**src/rtl/icblbc_results_reader.sv**
```systemverilog
// ICBLBC results reader: once a dump is started, streams a header word holding
// the codeword count, then every stored codeword read from the results RAM,
// over a valid/ready handshake. A 2-entry skid FIFO absorbs the one-cycle RAM
// read latency, so the sink can stall at any time without losing data.
module icblbc_results_reader #(
  parameter int                ADDR_W    = 8,
  parameter int                DATA_W    = 8,
  parameter logic [ADDR_W-1:0] BASE_ADDR = '0
) (
  input  logic              clock,
  input  logic              reset_n,
  input  logic              start,
  input  logic [ADDR_W-1:0] result_count,
  output logic [ADDR_W-1:0] ram_addr,
  output logic              ram_rd,
  input  logic [DATA_W-1:0] ram_q,
  output logic [DATA_W-1:0] out_data,
  output logic              out_valid,
  input  logic              out_ready,
  output logic              out_last,
  output logic              busy,
  output logic              done
);

  typedef enum logic [1:0] {ST_IDLE, ST_HEADER, ST_STREAM, ST_DONE} state_t;

  state_t            state;
  logic [ADDR_W-1:0] cnt;
  logic [ADDR_W:0]   issued;
  logic [ADDR_W:0]   accepted;
  logic              vld_p1;
  logic [1:0]        occ;
  logic              wr_ptr;
  logic              rd_ptr;
  logic [DATA_W-1:0] fifo_mem [2];

  logic       pop;
  logic       last_data;
  logic [1:0] pending;
  logic       room;

  // A slot is free when buffered plus in-flight words leave space; a
  // same-cycle pop counts as space so the stream runs at full rate.
  always_comb begin
    pop       = (state == ST_STREAM) && (occ != 2'd0) && out_ready;
    last_data = ((accepted + (ADDR_W+1)'(1)) == {1'b0, cnt});
    pending   = occ + 2'(vld_p1);
    room      = (pending < 2'd2) || pop;
    ram_rd    = 1'b0;
    case (state)
      ST_IDLE:   ram_rd = start && (result_count != '0);
      ST_HEADER,
      ST_STREAM: ram_rd = (issued < {1'b0, cnt}) && room;
      default:   ram_rd = 1'b0;
    endcase
  end

  // Stream outputs are decoded from registered state only, so they stay
  // stable while the sink stalls and clear as soon as reset asserts.
  always_comb begin
    out_data  = '0;
    out_valid = 1'b0;
    out_last  = 1'b0;
    case (state)
      ST_HEADER: begin
        out_data  = DATA_W'(cnt);
        out_valid = 1'b1;
        out_last  = (cnt == '0);
      end
      ST_STREAM: begin
        out_data  = fifo_mem[rd_ptr];
        out_valid = (occ != 2'd0);
        out_last  = (occ != 2'd0) && last_data;
      end
      default: ;
    endcase
    busy = (state == ST_HEADER) || (state == ST_STREAM);
    done = (state == ST_DONE);
  end

  // Control: FSM, read address/counters and FIFO bookkeeping.
  always_ff @(posedge clock or negedge reset_n) begin
    if (!reset_n) begin
      state    <= ST_IDLE;
      cnt      <= '0;
      issued   <= '0;
      accepted <= '0;
      vld_p1   <= 1'b0;
      occ      <= 2'd0;
      wr_ptr   <= 1'b0;
      rd_ptr   <= 1'b0;
      ram_addr <= BASE_ADDR;
    end else begin
      // ---- p1: RAM data returns one cycle after the read strobe ----
      vld_p1 <= ram_rd;
      if (ram_rd) begin
        ram_addr <= ram_addr + ADDR_W'(1);
        issued   <= issued + (ADDR_W+1)'(1);
      end
      if (vld_p1) wr_ptr <= ~wr_ptr;
      if (pop) begin
        rd_ptr   <= ~rd_ptr;
        accepted <= accepted + (ADDR_W+1)'(1);
      end
      occ <= occ + 2'(vld_p1) - 2'(pop);
      case (state)
        ST_IDLE: begin
          if (start) begin
            cnt   <= result_count;
            state <= ST_HEADER;
          end
        end
        ST_HEADER: begin
          if (out_ready) state <= (cnt == '0) ? ST_DONE : ST_STREAM;
        end
        ST_STREAM: begin
          if (pop && last_data) state <= ST_DONE;
        end
        ST_DONE: begin
          state    <= ST_IDLE;
          issued   <= '0;
          accepted <= '0;
          ram_addr <= BASE_ADDR;
        end
        default: state <= ST_IDLE;
      endcase
    end
  end

  // Data: skid FIFO storage, written with the returning RAM word.
  always_ff @(posedge clock) begin
    if (vld_p1) fifo_mem[wr_ptr] <= ram_q;
  end

endmodule

```
**config.mk**
```make
export PLATFORM = asap7
export DESIGN_NAME = icblbc_results_reader
export DESIGN_NICKNAME = d
export VERILOG_FILES = /design/src/rtl/icblbc_results_reader.sv
export SDC_FILE = /design/constraint.sdc
export NUM_CORES = 1
export LEC_CHECK = 0
export ABC_CLOCK_PERIOD_IN_PS = 350
export BUFFER_PORTS_ARGS = -buffer_cell BUFx2_ASAP7_75t_R
export CAP_MARGIN = 0
export CORE_UTILIZATION = 31
export CORNER = TC
export DETAILED_ROUTE_END_ITERATION = 8
export SLEW_MARGIN = 15
export SYNTH_ARGS = -nofsm -noshare
export SYNTH_HDL_FRONTEND = slang
export SYNTH_SLANG_ARGS = --single-unit
```
**constraint.sdc**
```tcl
# times in ps, capacitances in fF
create_clock -name clock -period 350 [get_ports clock]
set_input_delay 17.5 -clock clock [delete_from_list [all_inputs] [get_ports clock]]
set_output_delay 17.5 -clock clock [all_outputs]
set_load 0.5 [all_outputs]
```
**asap7_excerpts/config.mk**
```make
# Some lines of asap7/config.mk
# The design's config.mk overrides what is set with ?=.
export DONT_USE_CELLS          = *x1p*_ASAP7* *xp*_ASAP7*
export DONT_USE_CELLS          += SDF* ICG*
export MIN_ROUTING_LAYER       ?= M2
export MIN_CLK_ROUTING_LAYER   ?= M4
export MAX_ROUTING_LAYER       ?= M7
```
**asap7_excerpts/tech.lef**
```lef
# Some lines of asap7/lef/asap7_tech_1x_201209.lef
LAYER M2
  TYPE ROUTING ;
  DIRECTION HORIZONTAL ;
  WIDTH 0.018 ;
  PITCH 0.045 0.036 ;
END M2
LAYER M3
  TYPE ROUTING ;
  DIRECTION VERTICAL ;
  PITCH 0.036 ;
  WIDTH 0.018 ;
END M3
LAYER M4
  TYPE ROUTING ;
  DIRECTION HORIZONTAL ;
  PITCH 0.048 ;
  WIDTH 0.024 ;
END M4
LAYER M5
  TYPE ROUTING ;
  DIRECTION VERTICAL ;
  PITCH 0.048 ;
  WIDTH 0.024 ;
END M5
LAYER M6
  TYPE ROUTING ;
  DIRECTION HORIZONTAL ;
  PITCH 0.064 ;
  WIDTH 0.032 ;
END M6
LAYER M7
  TYPE ROUTING ;
  DIRECTION VERTICAL ;
  PITCH 0.064 ;
  WIDTH 0.032 ;
  TYPE ROUTING ;
  DIRECTION VERTICAL ;
END M7
# Some lines of asap7/lef/asap7sc7p5t_28_R_1x_220121a.lef
SITE asap7sc7p5t
  CLASS CORE ;
  SIZE 0.054 BY 0.270 ;
END asap7sc7p5t
```
**asap7_excerpts/setRC.tcl**
```tcl
# Some lines of asap7/setRC.tcl
# Resistance in kohm and capacitance in fF, per um of wire. Final timing uses extracted values instead.
set_layer_rc -layer M2 -resistance 4.62311E-02 -capacitance 1.84542E-01
set_layer_rc -layer M3 -resistance 3.63251E-02 -capacitance 1.53955E-01
set_layer_rc -layer M4 -resistance 2.03083E-02 -capacitance 1.89434E-01
set_layer_rc -layer M5 -resistance 1.93005E-02 -capacitance 1.71593E-01
set_layer_rc -layer M6 -resistance 1.18619E-02 -capacitance 1.76146E-01
set_layer_rc -layer M7 -resistance 1.25311E-02 -capacitance 1.47030E-01
set_wire_rc -signal -resistance 3.23151E-02 -capacitance 1.73323E-01
set_wire_rc -clock -resistance 5.13971E-02 -capacitance 1.44549E-01
```
**asap7_excerpts/cells.lib**
```liberty
/* An excerpt, not the whole library; the values are those that the flow read. It holds, for a
   selection of cell families, the type with the most total area after synthesis of the first run.
   It also covers part of the worst setup path after synthesis of the first run. Some of that path's
   arcs have their delay table, with only the index points near the path's slews and loads. Of an
   arc's conditions, only those that set its delay on the path are kept. Units and nominal
   conditions, the same in each file, are given once. Other cells, attributes and tables are
   omitted. */
/* asap7/lib/NLDM/asap7sc7p5t_AO_RVT_TT_nldm_211120.lib.gz */
library (asap7sc7p5t_AO_RVT_TT_nldm_211120) {
  delay_model : table_lookup;
  capacitive_load_unit (1,ff);
  leakage_power_unit : "1pW";
  time_unit : "1ps";
  voltage_unit : "1V";
  nom_temperature : 25;
  nom_voltage : 0.7;
  operating_conditions (PVT_0P7V_25C) {
    process : 1;
    temperature : 25;
    voltage : 0.7;
  }
  cell (AO21x1_ASAP7_75t_R) {
    area : 0.08748;
    leakage_power () {
      value : 121.333;
    }
    pin (Y) {
      direction : output;
      function : "(A1 * A2) + (B)";
      max_capacitance : 46.08;
    }
    pin (A1) {
      direction : input;
      capacitance : 0.556025;
    }
    pin (A2) {
      direction : input;
      capacitance : 0.57002;
    }
    pin (B) {
      direction : input;
      capacitance : 0.570737;
    }
  }
}
/* asap7/lib/NLDM/asap7sc7p5t_INVBUF_RVT_TT_nldm_220122.lib.gz */
library (asap7sc7p5t_INVBUF_RVT_TT_nldm_211120) {
  lu_table_template (delay_template_7x7_x1) {
    variable_1 : input_net_transition;
    variable_2 : total_output_net_capacitance;
  }
  cell (BUFx6f_ASAP7_75t_R) {
    area : 0.1458;
    pin (Y) {
      direction : output;
      function : "A";
      max_capacitance : 184.32;
      timing () {
        related_pin : "A";
        timing_sense : positive_unate;
        timing_type : combinational;
        cell_fall (delay_template_7x7_x1) {
          index_1 ("5, 10, 20");
          index_2 ("5.76, 11.52");
          values ( \
            "18.1043, 21.8641", \
            "19.9362, 23.7036", \
            "23.4789, 27.2467" \
          );
        }
      }
    }
    pin (A) {
      direction : input;
      capacitance : 1.20287;
    }
  }
}
/* asap7/lib/NLDM/asap7sc7p5t_SEQ_RVT_TT_nldm_220123.lib */
library (asap7sc7p5t_SEQ_RVT_TT_nldm_220123) {
  lu_table_template (delay_template_7x7) {
    variable_1 : input_net_transition;
    variable_2 : total_output_net_capacitance;
  }
  cell (DFFASRHQNx1_ASAP7_75t_R) {
    area : 0.37908;
    leakage_power () {
      value : 288.555;
    }
    pin (QN) {
      direction : output;
      function : "IQN";
      max_capacitance : 46.08;
      timing () {
        related_pin : "CLK";
        timing_sense : non_unate;
        timing_type : rising_edge;
        cell_fall (delay_template_7x7) {
          index_1 ("5, 10");
          index_2 ("2.88, 5.76, 11.52");
          values ( \
            "67.2161, 80.6453, 102.26", \
            "68.9454, 82.3745, 103.994" \
          );
        }
      }
    }
    pin (CLK) {
      direction : input;
      capacitance : 0.462899;
    }
    pin (D) {
      direction : input;
      capacitance : 0.561679;
    }
    pin (RESETN) {
      direction : input;
      capacitance : 0.73979;
    }
    pin (SETN) {
      direction : input;
      capacitance : 1.07945;
    }
    ff (IQN,IQNN) {
      clear : "!SETN";
      clocked_on : "CLK";
      next_state : "!D";
      preset : "!RESETN";
    }
  }
}
/* asap7/lib/NLDM/asap7sc7p5t_SIMPLE_RVT_TT_nldm_211120.lib.gz */
library (asap7sc7p5t_SIMPLE_RVT_TT_nldm_211120) {
  lu_table_template (delay_template_7x7_x1) {
    variable_1 : input_net_transition;
    variable_2 : total_output_net_capacitance;
  }
  cell (AND5x1_ASAP7_75t_R) {
    area : 0.11664;
    pin (Y) {
      direction : output;
      function : "(A * B * C * D * E)";
      max_capacitance : 368.64;
      timing () {
        related_pin : "C";
        timing_sense : positive_unate;
        timing_type : combinational;
        cell_rise (delay_template_7x7_x1) {
          index_1 ("20, 40");
          index_2 ("5.76, 11.52, 23.04");
          values ( \
            "62.0912, 85.6268, 131.294", \
            "65.6967, 89.2544, 134.928" \
          );
        }
      }
    }
    pin (A) {
      direction : input;
      capacitance : 0.515454;
    }
    pin (B) {
      direction : input;
      capacitance : 0.467662;
    }
    pin (C) {
      direction : input;
      capacitance : 0.466734;
    }
    pin (D) {
      direction : input;
      capacitance : 0.468173;
    }
    pin (E) {
      direction : input;
      capacitance : 0.505024;
    }
  }
  cell (NOR2x1_ASAP7_75t_R) {
    area : 0.08748;
    leakage_power () {
      value : 82.0628;
    }
    pin (Y) {
      direction : output;
      function : "(!A * !B)";
      max_capacitance : 46.08;
    }
    pin (A) {
      direction : input;
      capacitance : 1.00136;
    }
    pin (B) {
      direction : input;
      capacitance : 1.01718;
    }
  }
  cell (OR4x1_ASAP7_75t_R) {
    area : 0.10206;
    pin (Y) {
      direction : output;
      function : "(A) + (B) + (C) + (D)";
      max_capacitance : 46.08;
      timing () {
        related_pin : "C";
        timing_sense : positive_unate;
        timing_type : combinational;
        cell_fall (delay_template_7x7_x1) {
          index_1 ("40, 80, 160");
          index_2 ("0.72, 1.44, 2.88");
          values ( \
            "42.902, 46.9748, 53.553", \
            "48.9047, 53.1594, 59.9944", \
            "57.799, 62.252, 69.3914" \
          );
        }
      }
    }
    pin (A) {
      direction : input;
      capacitance : 0.596175;
    }
    pin (B) {
      direction : input;
      capacitance : 0.551855;
    }
    pin (C) {
      direction : input;
      capacitance : 0.547777;
    }
    pin (D) {
      direction : input;
      capacitance : 0.567232;
    }
  }
  cell (XNOR2x1_ASAP7_75t_R) {
    area : 0.17496;
    pin (Y) {
      direction : output;
      function : "(A * B) + (!A * !B)";
      max_capacitance : 46.08;
      timing () {
        related_pin : "B";
        timing_sense : negative_unate;
        timing_type : combinational;
        when : "!A";
        cell_rise (delay_template_7x7_x1) {
          index_1 ("20, 40");
          index_2 ("0.72, 1.44");
          values ( \
            "13.9732, 17.0987", \
            "17.5456, 21.2578" \
          );
        }
      }
    }
    pin (A) {
      direction : input;
      capacitance : 1.51956;
    }
    pin (B) {
      direction : input;
      capacitance : 1.51635;
    }
  }
}
```
* Cells and area after synthesis of the first run, for the excerpt's cell types
** Instances and area
- DFFASRHQNx1 :: number 41, area 15.542 µm²
- AO21x1 :: number 45, area 3.937 µm²
- NOR2x1 :: number 39, area 3.412 µm²
- OR4x1 :: number 7, area 0.714 µm²
- BUFx6f :: number 3, area 0.437 µm²
- AND5x1 :: number 3, area 0.350 µm²
- XNOR2x1 :: number 1, area 0.175 µm²
- other types (28) :: number 251, area 27.731 µm²
- all cells :: number 390, area 52.298 µm²

* Slew, load and delay along the worst setup path after synthesis of the first run
OpenSTA, ideal clock, no wires.
** Start of the path
- Path type :: flip-flop to flip-flop
- Clock arrival at the launching flip-flop :: 0.0 ps
** Arcs
- DFFASRHQNx1 :: timing arc CLK->QN, transitions rise->fall, input transition 0.0 ps, fanout 5, load capacitance 4.33 fF, cell delay 72.2 ps
- OR4x1 :: timing arc C->Y, transitions fall->fall, input transition 47.3 ps, fanout 1, load capacitance 1.20 fF, cell delay 46.8 ps
- BUFx6f :: timing arc A->Y, transitions fall->fall, input transition 17.8 ps, fanout 8, load capacitance 5.97 fF, cell delay 22.9 ps
- OR3x2 :: timing arc C->Y, transitions fall->fall, input transition 11.6 ps, fanout 7, load capacitance 5.12 fF, cell delay 45.8 ps
- OR3x2 :: timing arc C->Y, transitions fall->fall, input transition 27.1 ps, fanout 3, load capacitance 3.04 fF, cell delay 44.1 ps
- XNOR2x1 :: timing arc B->Y, transitions fall->rise, input transition 20.6 ps, fanout 2, load capacitance 0.97 fF, cell delay 15.2 ps
- AND5x1 :: timing arc C->Y, transitions rise->rise, input transition 24.2 ps, fanout 1, load capacitance 0.44 fF, cell delay 41.1 ps
- AO221x1 :: timing arc A2->Y, transitions rise->rise, input transition 14.4 ps, fanout 1, load capacitance 0.56 fF, cell delay 27.4 ps
** At the end point
- Data arrival time :: 315.4 ps
- Data required time :: 328.2 ps
- Slack :: 12.8 ps

==> results.md, run 1 <==
- Status: finished with violations
- Failing checks: negative setup slack
- Total chip power: 1.270 mW
- Share of layout cells above drive strength 1: 0.3700
- CTS sink cnt: 57
- Drt pass-1 iters: 4
- Routed wire length: 1121 µm
- Initial Utilization: 0.3180
- Final setup violation count: 1
- Layout Utilization: 0.3956
- Syn Inst Count: 390
- Setup crit start: accepted[1]
- Die Wd: 14.99 µm
- Clock latency on the worst-skew pair: 63 ps
- Unrepaired setup endpoints after global routing: yes
- Pre-CTS WS: 27.93 ps
- Slew Limit Fails: 0
- Most frequent CP cell: OR3x2
- Ys flop type: DFFASRHQNx1
- Worst stage delay on the critical path: 63 ps
- Register area share after synthesis: 0.3864
- Diode count: 0
- FFs w/ async S/R, synth: 0.7193
- Hold slack: 2.050 ps
- Die area: 224.6 µm²
- Crit path time final: 371.9 ps
- Yosys warning total: 1
- Worst hold-check path type: in -> async
- Num CTS Buffers: 9
- Synth area leaders: DFFASRHQNx1 (30%), DFFHQNx1 (8.9%), AO21x1 (7.5%)
- Max IR drop VDD: 3553 µV
- Htree depth: 3
- Worst clock skew: 4.534 ps
- Dpl cell area: 59.37 µm²
- Routed Antenna Nets: 0
- # port buffers: 40
- Final GP Congestion: 0.5629
- GRT overflow: 0
- Final Cycle Share: 1.063
- Critical path class: reg -> out
- Post-synth top area cell: DFFASRHQNx1
- Routed vias/inst: 6.643
- Root buf cell: BUFx4
- Vias in the first global route: 4,005
- Max-slew headroom: 0.3988
- Cell area after synthesis: 52.30 µm²
- Clk slew on worst S/H paths: 23 ps
- Gr usage total: 0.06213
- Fin Setup TNS: -21.88 ps
- Placeable Area: 164.5 µm²
- CTS tree: built
- DR vias: 4,125
- MaxCap Viol Count: 0
- Filler instances: 831
- Die Y: 14.99 µm
- Initial DRC Count: 121
- Startpoint types: register
- Rows: 47
- Leakage Power: 49.39 nW
- CP Data Arrival Time: 354 ps
- Fmax: 2.689 GHz
- Area grow syn2layout: 24.39%
- Ports: 41
- CP Data Required Time: 333 ps
- Final std cells w/o fill: 621
- Largest net degree at the start of global routing: 42
- Syn avg cell area: 0.1341 µm²
- Setup WS post-layout: -21.88 ps
- Slowest stage cell, crit path: DFFASRHQNx1
- Post-synthesis register bit count: 57
- Post-route cell area: 65.06 µm²
- CP max FO: 3
- Worst-Margin Slew: 192.4 ps
- DRC: 0
- Power Density: 19,520 nW/µm²
- Final HPWL DP: 801.2 µm
- Nets: 542
- Reg2reg start: state[1]
- Dpl cells: 559
- Global-route wire length before repair: 1837 µm
- Netlist cell types: 35
- Kind of end point of the critical path: output port
- Post-DR wirelength/cell: 1.805 µm
- Crit path cell chain: OR4x1 > OR3x2 > OR3x2 > XNOR2x1 > AND5x1 > AO32x1 > BUFx3
- Area share of the largest cell type after synthesis: 0.2972
- CTS max path bufs: 2
- Count of final hold-check violations: 0
registers in the layout, indices dropped and copies added (netlist names):
signal	cells
fifo_mem	16
accepted	9
issued	9
cnt	8
ram_addr	8
occ	2
state	2
rd_ptr	1
vld_p1	1
wr_ptr	1
synth_stat cells (2+ instances only):
cell type / count
OR3x2: 2
AND4x1: 2
AO221x1: 8
OA21x2: 7
BUFx6f: 3
DFFASRHQNx1: 41
AND3x1: 24
AND2x2: 19
XOR2x2: 4
OR2x2: 12
AO31x2: 4
AO22x1: 2
OAI22x1: 4
NAND2x1: 20
OR3x1: 9
AO32x1: 22
INVx1: 37
OR4x1: 7
OA211x2: 8
XNOR2x2: 14
BUFx2: 19
AND5x1: 3
NOR2x1: 39
DFFHQNx1: 16
OAI21x1: 10
AO21x1: 45
metal layers:
metal  share of wire  GRT usage  vias up  wire length [µm]
M4             0.063    0.01485       50                71
M5             0.039    0.02345        0                44
M6                 0          0        0                 0
M3              0.51     0.1275      193               570
M7                 0          0        -                 0
M2              0.39     0.1361     2287               434
M1                 -          -     1595                 -
worst paths after layout:
check                      depth (start not counted)              to  slack, ps
hold reg to reg                                    2  fifo_mem[1][7]         72
hold / removal                                     2     ram_addr[2]          2
setup / recovery                                   7        out_last        -22
min in group clock                                 5          cnt[5]          5
setup reg to reg                                   7          occ[1]         46
max in group asynchronous                          2          cnt[7]        305
cells in the final DEF (no fill, tap or decap), drive strengths merged:
master     count
AND2          19
AND3          24
AND4           2
AND5           3
AO21          45
AO211          1
AO22           2
AO221          8
AO222          1
AO31           4
AO32          22
AOI22          1
AOI221         1
BUF          115
DFFASRHQN     41
DFFHQN        16
INV           43
NAND2         20
NOR2          39
OA21           7
OA211          8
OA22           1
OAI21         10
OAI22          4
OR2           12
OR3           11
OR4            7
TIEHI         41
XNOR2         15
XOR2           4
where the power goes:
part | switching [mW] | internal, mW
registers | 0.0803 | 0.307
logic | 0.332 | 0.377
clock network | 0.0809 | 0.0932
kinds of logic after synthesis:
| logic type | Yosys count | synth area share |
|---|---|---|
| flip-flops | 57 | 0.3864 |
| AND/OR/NAND/NOR | 137 | 0.2339 |
| other | 1 | 0.0008364 |
| buffers and inverters | 61 | 0.06858 |
| XOR/XNOR | 19 | 0.05854 |
| AO/OA/AOI/OAI | 115 | 0.2517 |
critical path: cells and delay by family, from the launching register on:
family                 cells  cell delay (ps)
AO/OA/AOI/OAI              1               28
buffers and inverters      1               18
AND/OR/NAND/NOR            4              165
flip-flops                 1               63
XOR/XNOR                   1               16
layout make-up:
| class | instances | area [µm²] | share of cell area |
|---|---|---|---|
| tap | 94 | 2.741 | 0.04213 |
| sequential | 57 | 20.21 | 0.3106 |
| tie | 41 | 1.793 | 0.02757 |
| clock inverter | 5 | 0.4228 | 0.006499 |
| clock buffer | 11 | 1.560 | 0.02398 |
| inverter | 38 | 1.691 | 0.02600 |
| timing repair buffer | 104 | 8.092 | 0.1244 |
| multi-input combinational | 271 | 28.55 | 0.4388 |
repair_timing:
action / in CTS / in global routing
setup buffers: 11 / 2
setup endpoints to repair: 2 / 2
gates resized for setup: 3 / 0
hold buffers: 34 / 0
pin swaps: 6 / 2
hold endpoints to repair: 66 / 0
Power figures use the tool's default switching activity.
==> run 2: changes to the inputs <==
Settings changed: ABC_CLOCK_PERIOD_IN_PS 350 to 395.
Clock period 350 ps to 395 ps, I/O delays scaled along.
==> results.md, run 2 (synthesis results as in run 1) <==
- Status: finished clean (was finished with violations)
- Htree depth: 3 (unchanged)
- Setup WS post-layout: 13.01 ps (was -21.88 ps)
- MaxCap Viol Count: 0 (unchanged)
- DRC: 0 (unchanged)
- Root buf cell: BUFx4 (unchanged)
- Unrepaired setup endpoints after global routing: no (was yes)
- Die Y: 14.99 µm (unchanged)
- Reg2reg start: accepted[2] (was state[1])
- # port buffers: 40 (unchanged)
- Highest routed layer: M5 (unchanged)
- Max reg flops: 16 (unchanged)
- GRT overflow: 0 (unchanged)
- Biggest register: fifo_mem (unchanged)
- Worst clock skew: 4.869 ps (was 4.534 ps)
- Area grow syn2layout: 21.97% (was 24.39%)
- Max IR drop VDD: 3028 µV (was 3553 µV)
- R2R Setup Slk: 74 ps (was 46 ps)
- Fin Setup TNS: 0 ps (was -21.88 ps)
- WL M2: 444 µm (was 434 µm)
- Fmax: 2.618 GHz
- Worst-Margin Slew: 189.8 ps (was 192.4 ps)
- Commonest non-fill, non-tap cell in the layout: BUFx2 (unchanged)
- Most frequent cells in the layout: BUFx2 (74), AO21x1 (45), DFFASRHQNx1 (41), TIEHIx1 (41), NOR2x1 (39) (was BUFx2 (73), AO21x1 (45), DFFASRHQNx1 (41), TIEHIx1 (41), NOR2x1 (39))
- CTS max path bufs: 2 (unchanged)
- Diode count: 0 (unchanged)
- Pre-CTS WS: 57.53 ps (was 27.93 ps)
- Post-DR wirelength/cell: 1.871 µm (was 1.805 µm)
- Kind of end point of the critical path: output port (unchanged)
- DR vias: 4,096 (was 4,125)
- M3 WL: 562 µm (was 570 µm)
- Global-route wire length before repair: 1831 µm (was 1837 µm)
- Worst hold-check path type: in -> async (unchanged)
- Filler instances: 806 (was 831)
- Final HPWL DP: 800.6 µm (was 801.2 µm)
- Clock latency on the worst-skew pair: 64 ps (was 63 ps)
- Regs by FF count: fifo_mem x16, accepted x9, issued x9 (unchanged)
- Leakage Power: 47.48 nW (was 49.39 nW)
- M4 wire len: 89 µm (was 71 µm)
- Reg area: 20.21 µm² (unchanged)
- Placeable Area: 164.5 µm² (unchanged)
- CP max FO: 3 (unchanged)
- Startpoint types: register (unchanged)
- Initial Utilization: 0.3180 (unchanged)
- Power Density: 17,510 nW/µm² (was 19,520 nW/µm²)
- Num CTS Buffers: 9 (unchanged)
- CP Data Arrival Time: 362 ps (was 354 ps)
- Slew Limit Fails: 0 (unchanged)
- Rows: 47 (unchanged)
- Reg-to-Reg End: state[0] (was occ[1])
- Critical path class: reg -> out (unchanged)
- Crit path time final: 382.0 ps
- Initial DRC Count: 72 (was 121)
- R2R cell count: 8 (was 7)
- Max-slew headroom: 0.4069 (was 0.3988)
- Count of final hold-check violations: 0 (unchanged)
- Gr usage total: 0.06229 (was 0.06213)
- Final Cycle Share: 0.9671
- Drt pass-1 iters: 4 (unchanged)
- Multi-input gate area: 28.55 µm² (unchanged)
- CP Data Required Time: 375 ps (was 333 ps)
- CTS tree: built (unchanged)
- Share of layout cells above drive strength 1: 0.3471 (was 0.3700)
- Nets: 525 (was 542)
- Routed wire length: 1130 µm (was 1121 µm)
- Clk slew on worst S/H paths: 24 ps (was 23 ps)
- Final setup violation count: 0 (was 1)
- Vias in the first global route: 3,817 (was 4,005)
- Final GP Congestion: 0.5412 (was 0.5629)
- Routed vias/inst: 6.781 (was 6.643)
- Largest net degree at the start of global routing: 42 (unchanged)
- Die area: 224.6 µm² (unchanged)
- Die Wd: 14.99 µm (unchanged)
- Ports: 41 (unchanged)
- Routed Antenna Nets: 0 (unchanged)
- CTS sink cnt: 57 (unchanged)
## run 2: cell types whose count changed in the layout (fill, tap and decap cells not counted), sizes merged
cell / delta
BUF: -17
## run 2: worst max path at each step
stage | from | to | slack (ps) | cells after the start
final | accepted[2] | out_last | 13 | 7
after detailed placement | accepted[3] | out_last | 58 | 7
after global placement | accepted[3] | out_last | 60 | 7
after global routing | accepted[0] | out_last | 3 | 7
after CTS | state[0] | ram_rd | 7 | 6
after floorplan | accepted[2] | state[0] | 58 | 7
## run 2: metal layers
layer / up-vias / global-route usage
M6: 0 / 0
M4: 49 / 0.01642
M5: 0 / 0.01872
M2: 2270 / 0.1398
M1: 1561 / -
M7: - / 0
M3: 216 / 0.1274
## run 2: layout make-up
class                      instances  share of cell area
tie                               41             0.02811
inverter                          38             0.02629
timing repair buffer              87              0.1024
clock buffer                      11             0.02811
clock inverter                     5            0.007771
sequential                        57              0.3168
tap                               94             0.04297
multi-input combinational        271              0.4475
## run 2: critical path, cell delays in order (launching register included)
cell,delay (ps)
DFFASRHQNx1,65
OR4x1,45
OR3x2,42
OR3x2,41
XNOR2x1,16
AND5x1,44
AO32x1,27
BUFx2,19
## run 2: through the flow
step | cells | cell area (µm²) | util | power (mW) | hold slack, ps
after global routing | 604 | 63.79 | 0.3879 | 1.160 | 4.392
after detailed placement | 550 | 58.58 | 0.3562 | 0.9368 | 46.09
after CTS | 602 | 63.53 | 0.3863 | 1.117 | 5.088
after global placement | 550 | 58.58 | 0.3562 | 0.9310 | 45.91
after floorplan | 430 | 54.05 | - | 0.8459 | -1.413
final | 604 | 63.79 | 0.3879 | 1.117 | 2.363
## run 2: report_power, final
group	total (mW)	internal, mW	switching, mW	leakage (nW)
Sequential	0.356	0.272	0.0844	10.9
Clock	0.177	0.0986	0.0787	3.12
Combinational	0.583	0.308	0.275	33.5
## run 2: repair_timing
item / CTS / global route
hold endpoints to repair: 66 / 0
pin swaps: 1 / 2
hold buffers: 34 / 0
setup buffers: 2 / 2
setup endpoints to repair: 1 / 2
resized for setup: 0 / 1
==> run 3: changes to the inputs <==
Settings changed: CORE_UTILIZATION 31 to 35, GPL_TIMING_DRIVEN set to 0.
==> results.md, run 3 (synthesis results as in run 1) <==
- Status: finished clean (unchanged)
- Die Y: 14.22 µm (was 14.99 µm)
- Final setup violation count: 0 (unchanged)
- Count of final hold-check violations: 0 (unchanged)
- CTS max path bufs: 2 (unchanged)
- Commonest non-fill, non-tap cell in the layout: BUFx2 (unchanged)
- Die area: 202.3 µm² (was 224.6 µm²)
- DRC: 0 (unchanged)
- # port buffers: 40 (unchanged)
- Comb pwr share: 0.561 (was 0.522)
- CP Data Arrival Time: 366 ps (was 362 ps)
- MaxCap Viol Count: 0 (unchanged)
- Internal: 0.7154 mW (was 0.6787 mW)
- Layout Utilization: 0.4555 (was 0.3879)
- Share of layout cells above drive strength 1: 0.3829 (was 0.3471)
- WL M2: 470 µm (was 444 µm)
- Final std cells w/o fill: 626 (was 604)
- Dpl cell area: 59.53 µm² (was 58.58 µm²)
- Biggest register: fifo_mem (unchanged)
- P_sw: 0.4411 mW (was 0.4381 mW)
- CTS sink cnt: 57 (unchanged)
- Kind of end point of the critical path: output port (unchanged)
- Gr usage total: 0.07536 (was 0.06229)
- R2R Setup Slk: 59 ps (was 74 ps)
- Startpoint types: register (unchanged)
- Unrepaired setup endpoints after global routing: yes (was no)
- Nets: 553 (was 525)
- Final HPWL DP: 812.5 µm (was 800.6 µm)
- Clock network fraction of total power: 0.153 (was 0.159)
- Global-route wire length before repair: 1891 µm (was 1831 µm)
- Reg power frac: 0.287 (was 0.319)
- Worst-Margin Slew: 191.3 ps (was 189.8 ps)
- Fmax: 2.594 GHz (was 2.618 GHz)
- Htree depth: 3 (unchanged)
- CP max FO: 8 (was 3)
- M3 WL: 592 µm (was 562 µm)
- Rows: 44 (was 47)
- Vias in the first global route: 3,914 (was 3,817)
- Worst clock skew: 4.201 ps (was 4.869 ps)
- Reg2reg start: state[1] (was accepted[2])
- Placeable Area: 144.3 µm² (was 164.5 µm²)
- Sw frac: 0.3814 (was 0.3923)
- Initial Utilization: 0.3623 (was 0.3180)
- Area grow syn2layout: 25.70% (was 21.97%)
- M4 wire len: 78 µm (was 89 µm)
- Initial DRC Count: 101 (was 72)
- Routed vias/inst: 6.772 (was 6.781)
- DR vias: 4,239 (was 4,096)
- Slew Limit Fails: 0 (unchanged)
- CTS tree: built (unchanged)
- Reg-to-Reg End: issued[1] (was state[0])
- Die Wd: 14.22 µm (was 14.99 µm)
- Ports: 41 (unchanged)
- Post-route cell area: 65.74 µm² (was 63.79 µm²)
- Drt pass-1 iters: 4 (unchanged)
- Regs by FF count: fifo_mem x16, accepted x9, issued x9 (unchanged)
- Largest net degree at the start of global routing: 42 (unchanged)
- Hold slack: 4.824 ps (was 2.363 ps)
- Routed wire length: 1184 µm (was 1130 µm)
- Leakage Power: 50.37 nW (was 47.48 nW)
- Final GP Congestion: 0.5368 (was 0.5412)
- Crit path time final: 385.5 ps (was 382.0 ps)
- Max-slew headroom: 0.4023 (was 0.4069)
- Power Density: 17,590 nW/µm² (was 17,510 nW/µm²)
- Num CTS Buffers: 9 (unchanged)
- Post-DR wirelength/cell: 1.891 µm (was 1.871 µm)
- CP Data Required Time: 375 ps (about the same)
- Final Cycle Share: 0.9758 (was 0.9671)
- Max IR drop VDD: 3417 µV (was 3028 µV)
- GRT overflow: 0 (unchanged)
- Highest routed layer: M5 (unchanged)
- Routed Antenna Nets: 0 (unchanged)
- Clk slew on worst S/H paths: 22 ps (was 24 ps)
- Fin Setup TNS: 0 ps (unchanged)
- Most frequent cells in the layout: BUFx2 (91), AO21x1 (45), DFFASRHQNx1 (41), TIEHIx1 (41), NOR2x1 (39) (was BUFx2 (74), AO21x1 (45), DFFASRHQNx1 (41), TIEHIx1 (41), NOR2x1 (39))
- Diode count: 0 (unchanged)
- Root buf cell: BUFx4 (unchanged)
- R2R cell count: 9 (was 8)
- Max reg flops: 16 (unchanged)
- Dpl cells: 558 (was 550)
- Worst hold-check path type: in -> async (unchanged)
- Clock latency on the worst-skew pair: 63 ps (was 64 ps)
- Critical path class: reg -> out (unchanged)
==> run 3: what timing repair did <==
item / 4_1_cts / 5_1_grt
gates resized for setup: 1 / 2
hold endpoints to repair: 66 / 0
endpoints found under the setup margin: 2 / 2
hold buffers: 34 / 0
pin swaps: 5 / 8
setup buffers: 14 / 7
==> run 3: worst max-delay path by stage <==
stage	slack, ps	endpoint	startpoint	cells after the start
5_1_grt	-1	out_last	accepted[3]	7
3_5_place_dp	24	out_last	accepted[2]	8
4_1_cts	-14	out_last	accepted[0]	9
3_3_place_gp	24	out_last	accepted[2]	8
6_report	10	out_last	accepted[0]	8
2_1_floorplan	58	state[0]	accepted[2]	7
==> run 3: power groups by stage <==
stage | registers [mW] | clock network, mW | logic (mW)
final | 0.332 | 0.176 | 0.648
after global placement | 0.347 | 0 | 0.599
after floorplan | 0.336 | 0 | 0.510
after global routing | 0.337 | 0.184 | 0.678
after detailed placement | 0.348 | 0 | 0.604
after CTS | 0.331 | 0.178 | 0.643
==> run 3: layer usage <==
metal	vias to the layer above	global-route usage
M1	1617	-
M3	186	0.1520
M2	2387	0.1671
M5	0	0.02719
M6	0	0
M4	49	0.02065
M7	-	0
==> run 3: through the flow <==
stage	worst slack (ps)	total power [mW]
after floorplan	57.80	0.8459
after global placement	23.98	0.9468
after detailed placement	23.76	0.9524
after CTS	-13.79	1.152
after global routing	-1.274	1.199
final	9.540	1.157
==> run 3: final cells by class <==
cell class	count	area (µm²)
Clock buffer	14	2.143
Buffer	20	1.487
Clock inverter	2	0.1458
Tap cell	88	2.566
Inverter	38	1.691
Sequential cell	57	20.21
Timing Repair Buffer	95	7.246
Multi-Input combinational cell	271	28.46
Fill cell	765	78.60
Tie cell	41	1.793
==> run 3: critical path, stage by stage (launching register included) <==
cell and delay (ps):
DFFASRHQNx1 64, BUFx3 24, BUFx3 25, OR3x1 39, XNOR2x2 32, OA211x2 27, AND5x1 42, AO32x1 29
BUFx3 19
